===== src/rtl/stack_exec_if.sv =====
// Operation-side handshake bundle for stack_exec.
// The master drives requests; the slave (stack_exec) returns completion status and result.
interface stack_exec_if #(
  parameter int WIDTH_DATA = 16
);
  logic                  op_valid;
  logic                  op_ready;
  logic [2:0]            opcode;
  logic [WIDTH_DATA-1:0] imm;
  logic                  done;
  logic                  error;
  logic                  result_valid;
  logic [WIDTH_DATA-1:0] result;

  modport master (
    output op_valid, opcode, imm,
    input  op_ready, done, error, result_valid, result
  );

  modport slave (
    input  op_valid, opcode, imm,
    output op_ready, done, error, result_valid, result
  );
endinterface


===== src/rtl/stack_exec.sv =====
// stack_exec: sequences NOP/PUSH/POP/ADD/SUB/AND/OR/DUP operations onto an
// external stack through single-cycle push/pop strobes.
// Optional feature macro: STACK_EXEC_SAT_EN (ADD/SUB saturate instead of wrapping).
// Stack strobes are decoded from the registered state and the live stack flags,
// because an overflow/underflow decision must use the flags of the strobe cycle.
module stack_exec #(
  parameter int WIDTH_DATA = 16
) (
  input  logic                  clk,
  input  logic                  reset,
  stack_exec_if.slave           op,
  output logic                  stk_push,
  output logic                  stk_pop,
  output logic [WIDTH_DATA-1:0] stk_data_in,
  input  logic [WIDTH_DATA-1:0] stk_data_out,
  input  logic                  stk_full,
  input  logic                  stk_empty
);

  localparam logic [2:0] OP_NOP  = 3'b000;
  localparam logic [2:0] OP_PUSH = 3'b001;
  localparam logic [2:0] OP_POP  = 3'b010;
  localparam logic [2:0] OP_ADD  = 3'b011;
  localparam logic [2:0] OP_SUB  = 3'b100;
  localparam logic [2:0] OP_AND  = 3'b101;
  localparam logic [2:0] OP_OR   = 3'b110;
  localparam logic [2:0] OP_DUP  = 3'b111;

  typedef enum logic [3:0] {
    S_IDLE, S_NOP, S_PUSH, S_POP1, S_POP2,
    S_BIN1, S_BIN2, S_BIN3, S_BIN4, S_BIN5, S_REST,
    S_DUP1, S_DUP2, S_DUP3, S_DUP4, S_DONE
  } state_t;

  state_t                state_q, state_d;
  logic [2:0]            opc_q, opc_d;
  logic [WIDTH_DATA-1:0] data_q, data_d;     // pushed word: imm, operand b, or f(a,b)
  logic [WIDTH_DATA-1:0] result_q, result_d;
  logic                  done_q, done_d;
  logic                  error_q, error_d;
  logic                  rv_q, rv_d;

  // a is the element below the top, b is the (first-popped) top.
  function automatic logic [WIDTH_DATA-1:0] alu_f(
    input logic [2:0]            opc,
    input logic [WIDTH_DATA-1:0] a,
    input logic [WIDTH_DATA-1:0] b
  );
`ifdef STACK_EXEC_SAT_EN
    logic [WIDTH_DATA:0] sum_s;
    sum_s = {1'b0, a} + {1'b0, b};
`endif
    case (opc)
`ifdef STACK_EXEC_SAT_EN
      OP_ADD:  alu_f = sum_s[WIDTH_DATA] ? {WIDTH_DATA{1'b1}} : sum_s[WIDTH_DATA-1:0];
      OP_SUB:  alu_f = (a < b) ? {WIDTH_DATA{1'b0}} : (a - b);
`else
      OP_ADD:  alu_f = a + b;
      OP_SUB:  alu_f = a - b;
`endif
      OP_AND:  alu_f = a & b;
      OP_OR:   alu_f = a | b;
      default: alu_f = {WIDTH_DATA{1'b0}};
    endcase
  endfunction

  // Next-state, strobe and completion decode for the operation sequencer.
  always_comb begin
    state_d  = state_q;
    opc_d    = opc_q;
    data_d   = data_q;
    result_d = result_q;
    error_d  = 1'b0;
    rv_d     = 1'b0;
    stk_push = 1'b0;
    stk_pop  = 1'b0;
    case (state_q)
      S_IDLE: begin
        if (op.op_valid) begin
          opc_d = op.opcode;
          if (op.opcode == OP_PUSH) begin
            data_d = op.imm;
          end else begin
            data_d = data_q;
          end
          case (op.opcode)
            OP_NOP:  state_d = S_NOP;
            OP_PUSH: state_d = S_PUSH;
            OP_POP:  state_d = S_POP1;
            OP_DUP:  state_d = S_DUP1;
            default: state_d = S_BIN1;
          endcase
        end else begin
          state_d = S_IDLE;
        end
      end
      S_NOP:  state_d = S_DONE;
      S_PUSH: begin
        if (stk_full) begin
          error_d = 1'b1;
        end else begin
          stk_push = 1'b1;
        end
        state_d = S_DONE;
      end
      S_POP1, S_BIN1, S_DUP1: begin
        if (stk_empty) begin
          error_d = 1'b1;
          state_d = S_DONE;
        end else begin
          stk_pop = 1'b1;
          state_d = (state_q == S_POP1) ? S_POP2 :
                    (state_q == S_BIN1) ? S_BIN2 : S_DUP2;
        end
      end
      S_POP2: begin
        result_d = stk_data_out;
        rv_d     = 1'b1;
        state_d  = S_DONE;
      end
      S_BIN2: begin
        data_d  = stk_data_out;
        state_d = S_BIN3;
      end
      S_BIN3: begin
        if (stk_empty) begin
          state_d = S_REST;
        end else begin
          stk_pop = 1'b1;
          state_d = S_BIN4;
        end
      end
      S_BIN4: begin
        data_d  = alu_f(opc_q, stk_data_out, data_q);
        state_d = S_BIN5;
      end
      S_BIN5: begin
        stk_push = 1'b1;
        state_d  = S_DONE;
      end
      S_REST: begin
        // b was popped, so a free slot is guaranteed for putting it back
        stk_push = 1'b1;
        error_d  = 1'b1;
        state_d  = S_DONE;
      end
      S_DUP2: begin
        data_d  = stk_data_out;
        state_d = S_DUP3;
      end
      S_DUP3: begin
        stk_push = 1'b1;
        state_d  = S_DUP4;
      end
      S_DUP4: begin
        if (stk_full) begin
          error_d = 1'b1;
        end else begin
          stk_push = 1'b1;
        end
        state_d = S_DONE;
      end
      S_DONE:  state_d = S_IDLE;
      default: state_d = S_IDLE;
    endcase
    done_d = (state_d == S_DONE);
  end

  // State and output registers; reset abandons any operation in flight.
  always_ff @(posedge clk or negedge reset) begin
    if (!reset) begin
      state_q  <= S_IDLE;
      opc_q    <= 3'b000;
      data_q   <= {WIDTH_DATA{1'b0}};
      result_q <= {WIDTH_DATA{1'b0}};
      done_q   <= 1'b0;
      error_q  <= 1'b0;
      rv_q     <= 1'b0;
    end else begin
      state_q  <= state_d;
      opc_q    <= opc_d;
      data_q   <= data_d;
      result_q <= result_d;
      done_q   <= done_d;
      error_q  <= error_d;
      rv_q     <= rv_d;
    end
  end

  assign op.op_ready     = (state_q == S_IDLE);
  assign op.done         = done_q;
  assign op.error        = error_q;
  assign op.result_valid = rv_q;
  assign op.result       = result_q;
  assign stk_data_in     = data_q;

endmodule


===== src/flat_wrapper.sv =====
// flat-port wrapper written by rule: the top's interface ports become plain ports
module stack_exec_flat 
#(
  parameter int WIDTH_DATA = 16
)
  (clk, reset, stk_push, stk_pop, stk_data_in, stk_data_out, stk_full, stk_empty, op_op_valid, op_opcode, op_imm, op_op_ready, op_done, op_error, op_result_valid, op_result);
  stack_exec_if #(.WIDTH_DATA(WIDTH_DATA)) op_i ();
  input  logic clk;
  input  logic reset;
  output logic stk_push;
  output logic stk_pop;
  output logic [WIDTH_DATA-1:0] stk_data_in;
  input  logic [WIDTH_DATA-1:0] stk_data_out;
  input  logic stk_full;
  input  logic stk_empty;
  input wire logic [$bits(op_i.op_valid)-1:0] op_op_valid;
  input wire logic [$bits(op_i.opcode)-1:0] op_opcode;
  input wire logic [$bits(op_i.imm)-1:0] op_imm;
  output wire logic [$bits(op_i.op_ready)-1:0] op_op_ready;
  output wire logic [$bits(op_i.done)-1:0] op_done;
  output wire logic [$bits(op_i.error)-1:0] op_error;
  output wire logic [$bits(op_i.result_valid)-1:0] op_result_valid;
  output wire logic [$bits(op_i.result)-1:0] op_result;
  assign op_i.op_valid = op_op_valid;
  assign op_i.opcode = op_opcode;
  assign op_i.imm = op_imm;
  assign op_op_ready = op_i.op_ready;
  assign op_done = op_i.done;
  assign op_error = op_i.error;
  assign op_result_valid = op_i.result_valid;
  assign op_result = op_i.result;
  stack_exec #(.WIDTH_DATA(WIDTH_DATA)) u_core (.clk(clk), .reset(reset), .op(op_i), .stk_push(stk_push), .stk_pop(stk_pop), .stk_data_in(stk_data_in), .stk_data_out(stk_data_out), .stk_full(stk_full), .stk_empty(stk_empty));
endmodule

===== config.mk =====
export PLATFORM = ihp-sg13g2
export DESIGN_NAME = stack_exec_flat
export DESIGN_NICKNAME = d
export VERILOG_FILES = /design/src/rtl/stack_exec_if.sv /design/src/rtl/stack_exec.sv /design/src/flat_wrapper.sv
export SDC_FILE = /design/constraint.sdc
export NUM_CORES = 1
export LEC_CHECK = 0
export ABC_CLOCK_PERIOD_IN_PS = 5200
export BUFFER_PORTS_ARGS = -buffer_cell sg13g2_buf_2
export CAP_MARGIN = 40
export CORE_UTILIZATION = 45
export DETAILED_ROUTE_END_ITERATION = 16
export PLACE_DENSITY = 0.66
export SYNTH_ARGS = -nofsm -noshare
export SYNTH_HDL_FRONTEND = slang
export SYNTH_SLANG_ARGS = --single-unit

===== constraint.sdc =====
create_clock -name clk -period 5.2 [get_ports clk]
set_clock_uncertainty 0.15 [all_clocks]
set_input_delay 0.78 -clock clk [delete_from_list [all_inputs] [get_ports clk]]
set_output_delay 0.78 -clock clk [all_outputs]
set_load 0.01 [all_outputs]

==> results of run 1 <==
-- power breakdown --
| part | total (mW) | internal (mW) | switching [mW] |
|---|---|---|---|
| sequential | 0.753 | 0.648 | 0.105 |
| combinational | 1.38 | 0.564 | 0.812 |
| clock | 0.153 | 0.0673 | 0.0855 |
| total | 2.28 | 1.28 | 1.00 |
-- final cells by class --
| cell class | count | area [sq um] | area share (%) |
|---|---|---|---|
| multi-input cells | 489 | 4860 | 58.4 |
| clock inverters | 6 | 32.7 | 0.392 |
| clock buffers | 9 | 131 | 1.57 |
| inverters | 29 | 158 | 1.90 |
| repair buffers | 130 | 1080 | 13.0 |
| flip-flops and latches | 42 | 2060 | 24.7 |
-- worst max path at each step --
stage	start	end	cells past startpoint
global route	u_core.opc_q[2]	u_core.stk_data_in[14]	11
floorplan	stk_data_out[1]	u_core.stk_data_in[15]	14
CTS	u_core.opc_q[2]	u_core.stk_data_in[14]	11
finish	u_core.opc_q[2]	u_core.stk_data_in[14]	11
global placement	stk_data_out[1]	u_core.stk_data_in[14]	13
detailed placement	stk_data_out[1]	u_core.stk_data_in[14]	13
-- routing by layer --
| layer | track usage, % | vias to the layer above | wire length (microns) |
|---|---|---|---|
| Metal5 | 0 | - | 15 |
| Metal4 | 0.169 | 5 | 1160 |
| Metal3 | 15.8 | 204 | 8870 |
| Metal2 | 23.3 | 2131 | 9090 |
| Metal1 | - | 2360 | - |
-- placed cells by master, fill, tap and decap left out, drive strengths merged, types with 22 or more instances in the layout --
cell type / instances
inv: 35
nor3: 28
xnor2: 30
o21ai: 87
nor2: 53
nand2b: 22
dfrbpq: 42
nand2: 53
a21oi: 56
buf: 139
-- sequential cells by signal, indices dropped and copies added, names as in the netlist --
register                count
u_core.op.done              1
u_core.op.error             1
u_core.op.result_valid      1
u_core.stk_data_in         16
u_core.op.result           16
u_core.opc_q                3
u_core.state_q              4
-- cell families (layout without fill, tap and decap cells) --
logic type | after synthesis | in the layout | synth area share (%)
flip-flops | 42 | 42 | 27.2
buffers and inverters | 89 | 174 | 8.52
XOR/XNOR | 40 | 40 | 7.68
multiplexers | 12 | 12 | 2.88
AO/OA/AOI/OAI | 193 | 193 | 25.5
AND/OR/NAND/NOR | 244 | 244 | 28.2
-- worst reg2reg max path, stage delays in order (launching register included) --
cell	delay, ns
dfrbpq_1	0.25
nor2b_1	0.34
nand2_1	0.33
a21o_1	0.17
a221oi_1	0.34
o21ai_1	0.25
o21ai_1	0.35
o21ai_1	0.23
a21oi_1	0.18
a221oi_1	0.14
nor4_1	0.18
nand3b_1	0.11
-- per-stage QoR --
stage | area [sq um] | hold WS, ns | total power, mW | instances
final | 8320 | 0.135 | 2.28 | 705
after global routing | 8320 | 0.166 | 2.48 | 705
after CTS | 8320 | 0.141 | 2.28 | 705
after detailed placement | 8160 | 0.126 | 2.12 | 690
after global placement | 8160 | 0.121 | 2.08 | 690
after floorplan | 7560 | 0.138 | 1.76 | 620
==> impl_results.md, run 1 <==
* Most common cell in the synthesized netlist: o21ai_1
* Worst path cell trace: nor2b_1, nand2_1, a21o_1, a221oi_1, o21ai_1, o21ai_1, o21ai_1, a21oi_1, a221oi_1, nor4_1, nand3b_1
* Routed WL at 19.1 mm
* Max Slew Vio Count at 0
* DP Worst Slack at 1.90 ns
* Worst EP arrival at 3.10 ns
* Number of H-tree levels at 3
* Die X-Extent at 165 microns
* Final GP Congestion at 0.517
* Most common cell on crit path: o21ai_1
* Status: completed
* CP Class: flip-flop to flip-flop
* Initial Util at 46.9%
* Critical Path End Type: flip-flop
* Worst min path class: flip-flop to flip-flop
* Synthesized net count at 660
* Number of distinct library cells after synthesis at 30
* Root buf cell: buf_4
* First-pass GRT wire length at 30.2 mm
* DRT antenna net count at 0
* FILL cells at 1018
* Top-area cell type share of the netlist area at 27.2%
* Area leader, netlist: dfrbpq_1
* Max-fanout violation count at 0
* Drt pass-1 iters at 4
* Crit path max-delay family: compound AO/OA/AOI/OAI gates
* Final #Nets at 741
* Buf/Inv on CP at 0
* CP Launch Type: flip-flop
* Total Die Area at 27100 sq um
* Slew margin rel. at 72.5%
* Flop2flop setup slack at 2.07 ns
* Top cells by area, synth: dfrbpq_1 27%, o21ai_1 10%, a21oi_1 6.7%
* Core box area at 16100 sq um
* Leakage at 512 nW
* Initial antenna violation count at 0
* Layout cell share with drive strength beyond 1 at 12.3%
* Number of core rows at 33
* Number of remaining DRC errors at 0
* Final Critical Period at 3.13 ns
* Final setup fails at 0
* Worst-Skew Late Latency at 0.24 ns
* # Post-CTS Setup Buffers at 0
* Post-synthesis sequential area ratio at 27.2%
* GRT Overall Usage at 9.63%
* Reg clk slew, reported paths at 0.05 ns
* Port-buffer cells at 77
* Critical Path Fanout Max at 8
* Post-Syn Area at 7560 sq um
* Crit-path max cell delay at 0.35 ns
* HPWL Detailed at 15.0 mm
* Hold endpoint: u_core.op.result[8]
* Final Util at 51.7%
* Final hold violations at 0
* Post-Route Setup TNS at 0 ns
* Commonest cells in the synthesized netlist: 87 x o21ai_1, 56 x a21oi_1, 53 x nand2_1, 53 x nor2_1, 51 x buf_1
* Mean post-synth cell area at 12.2 sq um
* DR iter-0 viols at 380
* Clock Sinks at 42
* Most used DFF post-synth: dfrbpq_1
* Mapped Cells at 620
* Diodes inserted at 0
* Period Utilization, post-route at 60.3%
* Hold_sp: u_core.op.result[8]
* Max IR drop VDD at 6.62 mV
* Vias per std cell at 6.67
* CTS max path bufs at 2
* Num CTS Buffers at 9
* Vias at 4700
* Power per cell area at 274 nW/um^2
* Cells on Worst Hold Path at 2
* Num ports at 78
* Grt ovf at 0
* # Taps at 0
* Vias in the first global route at 4650
* Worst path slowest cell: o21ai_1
* Final worst slack at 2.07 ns
* Synthesis Warnings at 1
* RSZ-0062 raised after global routing: false
* Die height at 165 microns
* R2r startpoint: u_core.opc_q[2]
* R2R depth at 11
* Drt wl/cell at 27.1 microns
* # hold bufs at CTS at 0
* Worst R2R End: u_core.stk_data_in[14]
* Worst Tran Pin Value at 0.691 ns
* FMAX at 0.319 GHz
* Synth Register Bits at 42
* TritonCTS clock tree: done
* Post-CTS sizing at 0
* Number of max-cap violations at 0
* Pin count of the biggest net entering global routing at 9
* CP required at 5.17 ns
* Area Growth Syn to Fin at 10.1%
Note: power is estimated with default switching activity, not from simulation.
==> inputs of run 2 (changes only) <==
ABC_AREA = 1   (was not set)
ABC_CLOCK_PERIOD_IN_PS = 2800   (was 5200)
PLACE_DENSITY = 0.71   (was 0.66)
clock period = 2.8 ns   (was 5.2 ns; I/O delays follow)
==> run 2 against run 1 <==
Sequential share of layout area grew 5.7 points. Synthesized cell count decreased by 25%. Total power up 47%. Critical path depth increased by 13. Sequential power rose by 78%. Final cell count decreased by 18%. Non-clock buffer count down 19. Register-to-register slack got worse by 1.7 ns. Via count decreased by 26%. Clock-buffer cell count unchanged. Core utilization up 3.0 points. Worst hold slack better by 0.021 ns. Largest cell class unchanged.
==> impl_results.md, run 2 <==
* Status: completed
* Most common cell in the synthesized netlist: nand2_1
* CP Class: flip-flop to flip-flop
* Most frequent cells in the layout: 78 x buf_2, 68 x nand2_1, 62 x inv_1, 55 x nand3_1, 45 x nor2_1
* Final Critical Period at 2.47 ns
* Post-synthesis sequential area ratio at 35.6%
* Worst min path class: flip-flop to flip-flop
* Number of max-cap violations at 0
* HPWL Detailed at 10.8 mm
* Die X-Extent at 148 microns
* Crit. Startpoint: u_core.opc_q[0]
* R2r startpoint: u_core.opc_q[0]
* First-pass GRT wire length at 21.4 mm
* Critical Path Fanout Max at 7
* Final Util at 54.6%
* Synthesis Warnings at 1
* Worst Tran Pin Value at 0.546 ns
* Reg clk slew, reported paths at 0.05 ns
* Worst-Skew Late Latency at 0.24 ns
* Port-buffer cells at 77
* DR iter-0 viols at 242
* Area leader, netlist: dfrbpq_1
* Non-Filler Instances at 575
* GRT Overall Usage at 8.57%
* Grt ovf at 0
* Multi-input gate area at 3240 sq um
* Initial Util at 46.7%
* Vias at 3471
* Vias in the first global route at 3479
* Max Slew Vio Count at 0
* Drt wl/cell at 23.3 microns
* Clock Sinks at 42
* Core box area at 12400 sq um
* Slew margin rel. at 78.2%
* Mapped Cells at 465
* Layout cell share with drive strength beyond 1 at 19.7%
* Synth Register Bits at 42
* Final GP Congestion at 0.509
* Final setup fails at 0
* Area Growth Syn to Fin at 16.9%
* Drt pass-1 iters at 4
* Most used DFF post-synth: dfrbpq_1
* Die height at 148 microns
* CP required at 2.77 ns
* Root buf cell: buf_4
* Final #Nets at 611
* Number of H-tree levels at 3
* Fin Hold WS at 0.156 ns
* CTS max path bufs at 2
* Mean post-synth cell area at 12.4 sq um
* DRT antenna net count at 0
* Number of remaining DRC errors at 0
* TritonCTS clock tree: done
* Max-fanout violation count at 0
* Worst EP arrival at 2.44 ns
* Critical Path End Type: flip-flop
* CP Launch Type: flip-flop
* # Taps at 0
* Initial antenna violation count at 0
* Pin count of the biggest net entering global routing at 9
* RSZ-0062 raised after global routing: false
* Routed WL at 13.4 mm
* Power per cell area at 497 nW/um^2
* Num ports at 78
* Number of core rows at 29
* Leakage at 378 nW
* Period Utilization, post-route at 88.4%
* FILL cells at 742
* Top-area cell type share of the netlist area at 35.6%
* Max IR drop VDD at 8.88 mV
* Synthesized net count at 505
* Vias per std cell at 6.04
* Final hold violations at 0
* Commonest non-fill, non-tap cell in the layout: buf_2
* Top cells by area, synth: dfrbpq_1 36%, nand3_1 8.6%, nand2_1 8.5%
* Commonest cells in the synthesized netlist: 68 x nand2_1, 56 x inv_1, 55 x nand3_1
* Register Area at 2060 sq um
* Hold_sp: u_core.op.result[12]
* Diodes inserted at 0
* Post-Route Setup TNS at 0 ns
* FMAX at 0.404 GHz
* Cells after DPL at 555
* Total Die Area at 22000 sq um
* Number of distinct library cells after synthesis at 27
* Num CTS Buffers at 9
* Post-Syn Area at 5780 sq um
[run 2: timing repair]
item / in CTS / in global routing
hold buffers: 0 / 0
setup buffers: 0 / 5
setup endpoints to repair: 0 / 1
resized for setup: 0 / 1
[run 2: layout make-up]
class	count	area share [%]
Timing Repair Buffer	111	14.0
Sequential cell	42	30.5
Inverter	61	5.10
Multi-Input combinational cell	346	48.0
Clock buffer	9	1.93
Clock inverter	6	0.484
[run 2: cells by family (layout without fill, tap and decap cells)]
| logic type | count (synthesis) | count (layout) | synth area share (%) |
|---|---|---|---|
| AO/OA/AOI/OAI | 107 | 107 | 19.1 |
| AND/OR/NAND/NOR | 222 | 222 | 32.7 |
| buffers and inverters | 77 | 187 | 8.29 |
| multiplexers | 1 | 1 | 0.314 |
| flip-flops | 42 | 42 | 35.6 |
| XOR/XNOR | 16 | 16 | 4.02 |
[run 2: power breakdown]
group | switching [mW] | internal, mW
Clock | 0.152 | 0.125
Combinational | 1.03 | 0.708
Sequential | 0.163 | 1.18
Total | 1.34 | 2.01
[run 2: worst paths after layout]
kind / endpoint / slack [ns] / depth (start not counted)
hold / removal: u_core.op.result[12] / 0.16 / 2
max in group asynchronous: u_core.op.result[10] / 1.64 / 3
hold reg to reg: u_core.op.result[12] / 0.16 / 2
setup / recovery: u_core.stk_data_in[15] / 0.33 / 24
min in group asynchronous: u_core.stk_data_in[5] / 0.26 / 1
setup reg to reg: u_core.stk_data_in[15] / 0.33 / 24
[run 2: through the flow]
stage | total power, mW | cell area [sq um] | setup slack, ns
2_1_floorplan | 2.54 | 5780 | 0.600
3_3_place_gp | 3.02 | 6550 | 0.361
3_5_place_dp | 3.06 | 6550 | 0.227
4_1_cts | 3.35 | 6720 | 0.212
5_1_grt | 3.64 | 6750 | 0.00632
6_report | 3.36 | 6750 | 0.326
[run 2: worst max-delay path: stages, from the launching register on]
cell,delay [ns]
dfrbpq_1,0.21
inv_4,0.04
nand3_1,0.17
buf_2,0.16
nand2_1,0.06
xnor2_1,0.11
xnor2_1,0.17
nand2_2,0.08
nand3_1,0.07
nand3_1,0.12
nand2_2,0.05
nand3_1,0.11
nand2_2,0.05
nand3_1,0.10
nand2_2,0.05
nand3_1,0.11
nand2_2,0.06
nand3_1,0.11
nand2_2,0.06
nand2_2,0.05
nand2_2,0.03
nand3_1,0.06
nand2_1,0.05
nand2_2,0.05
a21oi_2,0.06
[run 2: routing by layer]
metal	GRT usage [%]	part of all wire, %	wire length, microns	vias up
Metal2	21.2	51	6860	1564
Metal5	0	0	0	-
Metal4	0	3.6	477	2
Metal3	13.9	45	6050	81
Metal1	-	-	-	1824
==> inputs of run 3 (changes only) <==
--- a/config.mk
+++ b/config.mk
@@ -10,4 +10,5 @@
 export BUFFER_PORTS_ARGS = -buffer_cell sg13g2_buf_2
 export CAP_MARGIN = 40
+export CORE_ASPECT_RATIO = 1.2
 export CORE_UTILIZATION = 45
 export DETAILED_ROUTE_END_ITERATION = 16
--- a/constraint.sdc
+++ b/constraint.sdc
@@ -3,3 +3,3 @@
 set_input_delay 0.42 -clock clk [delete_from_list [all_inputs] [get_ports clk]]
 set_output_delay 0.42 -clock clk [all_outputs]
-set_load 0.01 [all_outputs]
+set_load 0.005 [all_outputs]
==> run 3 against run 2 <==
Largest power group unchanged. Combinational power down 5%. Total power down 2.6%. Design area down 0.46%. Sequential power about the same. Die area up 0.15%. Flip-flop and latch count unchanged. Clock power down 3%. Setup slack better by 0.0043 ns. Wire length down 2.3%. Sequential share of layout area up 0.14 points. Maximum frequency up 0.17%. Clock-buffer cell count unchanged.
==> impl_results.md, run 3 (synthesis gave the netlist of run 2 again) <==
* CP required at 2.77 ns
* Fraction of power consumed by sequential logic at 41.0%
* Worst EP arrival at 2.44 ns
* Switching share of power at 38.7%
* Area Growth Syn to Fin at 16.4%
* Clock Sinks at 42
* Total Die Area at 22000 sq um
* Layout cell share with drive strength beyond 1 at 19.8%
* DP Worst Slack at 0.282 ns
* Post-CTS sizing at 0
* Final #Nets at 606
* # Taps at 0
* Num ports at 78
* Slew margin rel. at 76.2%
* Final GP Congestion at 0.526
* Crit-path max cell delay at 0.22 ns
* Diodes inserted at 0
* Critical Path End Type: flip-flop
* Grt ovf at 0
* Worst-Skew Late Latency at 0.23 ns
* GRT Overall Usage at 8.27%
* Final worst slack at 0.330 ns
* Worst min path class: flip-flop to flip-flop
* Critical Path Fanout Max at 7
* First-pass GRT wire length at 21.0 mm
* # hold bufs at CTS at 0
* DRT antenna net count at 0
* Core box area at 12400 sq um
* # Post-CTS Setup Buffers at 0
* CP Launch Type: flip-flop
* CTS max path bufs at 2
* Final setup fails at 0
* Vias in the first global route at 3352
* Status: completed
* R2r startpoint: u_core.opc_q[0]
* Post-Route Setup TNS at 0 ns
* HPWL Detailed at 10.6 mm
* CP Class: flip-flop to flip-flop
* Flop2flop setup slack at 0.33 ns
* Crit. Startpoint: u_core.opc_q[0]
* Vias per std cell at 5.99
* Number of core rows at 32
* Initial Util at 46.5%
* Most frequent cells in the layout: 77 x buf_2, 68 x nand2_1, 62 x inv_1, 55 x nand3_1, 45 x nor2_1
* Initial antenna violation count at 0
* Routed WL at 13.1 mm
* Drt pass-1 iters at 4
* Power per cell area at 487 nW/um^2
* Clk pwr share at 8.2%
* Period Utilization, post-route at 88.2%
* Final Critical Period at 2.47 ns
* RSZ-0062 raised after global routing: false
* Commonest non-fill, non-tap cell in the layout: buf_2
* Port-buffer cells at 77
* Num CTS Buffers at 9
* FMAX at 0.405 GHz
* Combinational share of power at 50.8%
* Vias at 3416
* Drt wl/cell at 22.9 microns
* TritonCTS clock tree: done
* Final hold violations at 0
* Max Slew Vio Count at 0
* Switch Pwr at 1.27 mW
* Number of H-tree levels at 3
* Max-fanout violation count at 0
* Max IR drop VDD at 9.20 mV
* Int Pwr at 2.01 mW
* Reg clk slew, reported paths at 0.05 ns
* Worst path slowest cell: dfrbpq_1
* Root buf cell: buf_4
* Die X-Extent at 138 microns
* Number of remaining DRC errors at 0
* Worst Tran Pin Value at 0.597 ns
* Pin count of the biggest net entering global routing at 9
* Die height at 159 microns
* Leakage at 376 nW
* Most common cell on crit path: nand3_1
* DR iter-0 viols at 250
* Hold_sp: u_core.op.result[11]
* Number of max-cap violations at 0
## run 3: changes by cell type in the layout (fill, tap and decap cells not counted), sizes merged
cell / previous run / this run
buf: 120 / 115
## run 3: critical path: cells and delay by family, from the launching register on
family,cells,cell delay (ns)
DFF,1,0.22
and+or+nand+nor,20,1.48
buffers and inverters,2,0.16
AOI/OAI and AO/OA,3,0.32
## run 3: power by group through the flow
| stage | Sequential (mW) | Clock, mW | Combinational (mW) |
|---|---|---|---|
| finish | 1.34 | 0.268 | 1.66 |
| global route | 1.37 | 0.303 | 1.87 |
| CTS | 1.34 | 0.277 | 1.66 |
| detailed placement | 1.35 | 0 | 1.65 |
| global placement | 1.34 | 0 | 1.62 |
| floorplan | 1.33 | 0 | 1.18 |
## run 3: routing by layer
metal   wire (microns)  global-route usage (%)  part of all wire [%]  vias to the layer above
Metal5               0                       0                     0                        -
Metal3            5510                    12.4                    42                       97
Metal2            6880                    21.7                    53                     1511
Metal4             691                   0.168                   5.3                        0
Metal1               -                       -                     -                     1808
## run 3: area by class of cell
class	instances	area [sq um]
fill	784	5700
multi-input combinational	346	3240
sequential	42	2060
timing repair buffer	106	916
inverter	61	345
clock buffer	9	131
clock inverter	6	32.7
## run 3: final timing paths
path / endpoint / cells past startpoint
min reg2reg: u_core.op.result[11] / 2
max: u_core.stk_data_in[15] / 25
max in group asynchronous: u_core.stk_data_in[8] / 3
min: u_core.op.result[11] / 2
max reg2reg: u_core.stk_data_in[15] / 25
min in group asynchronous: u_core.op.done / 1
## run 3: per-stage QoR
stage	utilization, %	power (mW)	hold WS (ns)	instance area [sq um]	instances
finish	54.1	3.27	0.154	6720	570
global route	54.1	3.55	0.172	6720	570
CTS	54.0	3.28	0.159	6710	569
detailed placement	52.7	3.00	0.142	6540	554
global placement	52.7	2.97	0.142	6540	554
floorplan	-	2.50	0.139	5780	465
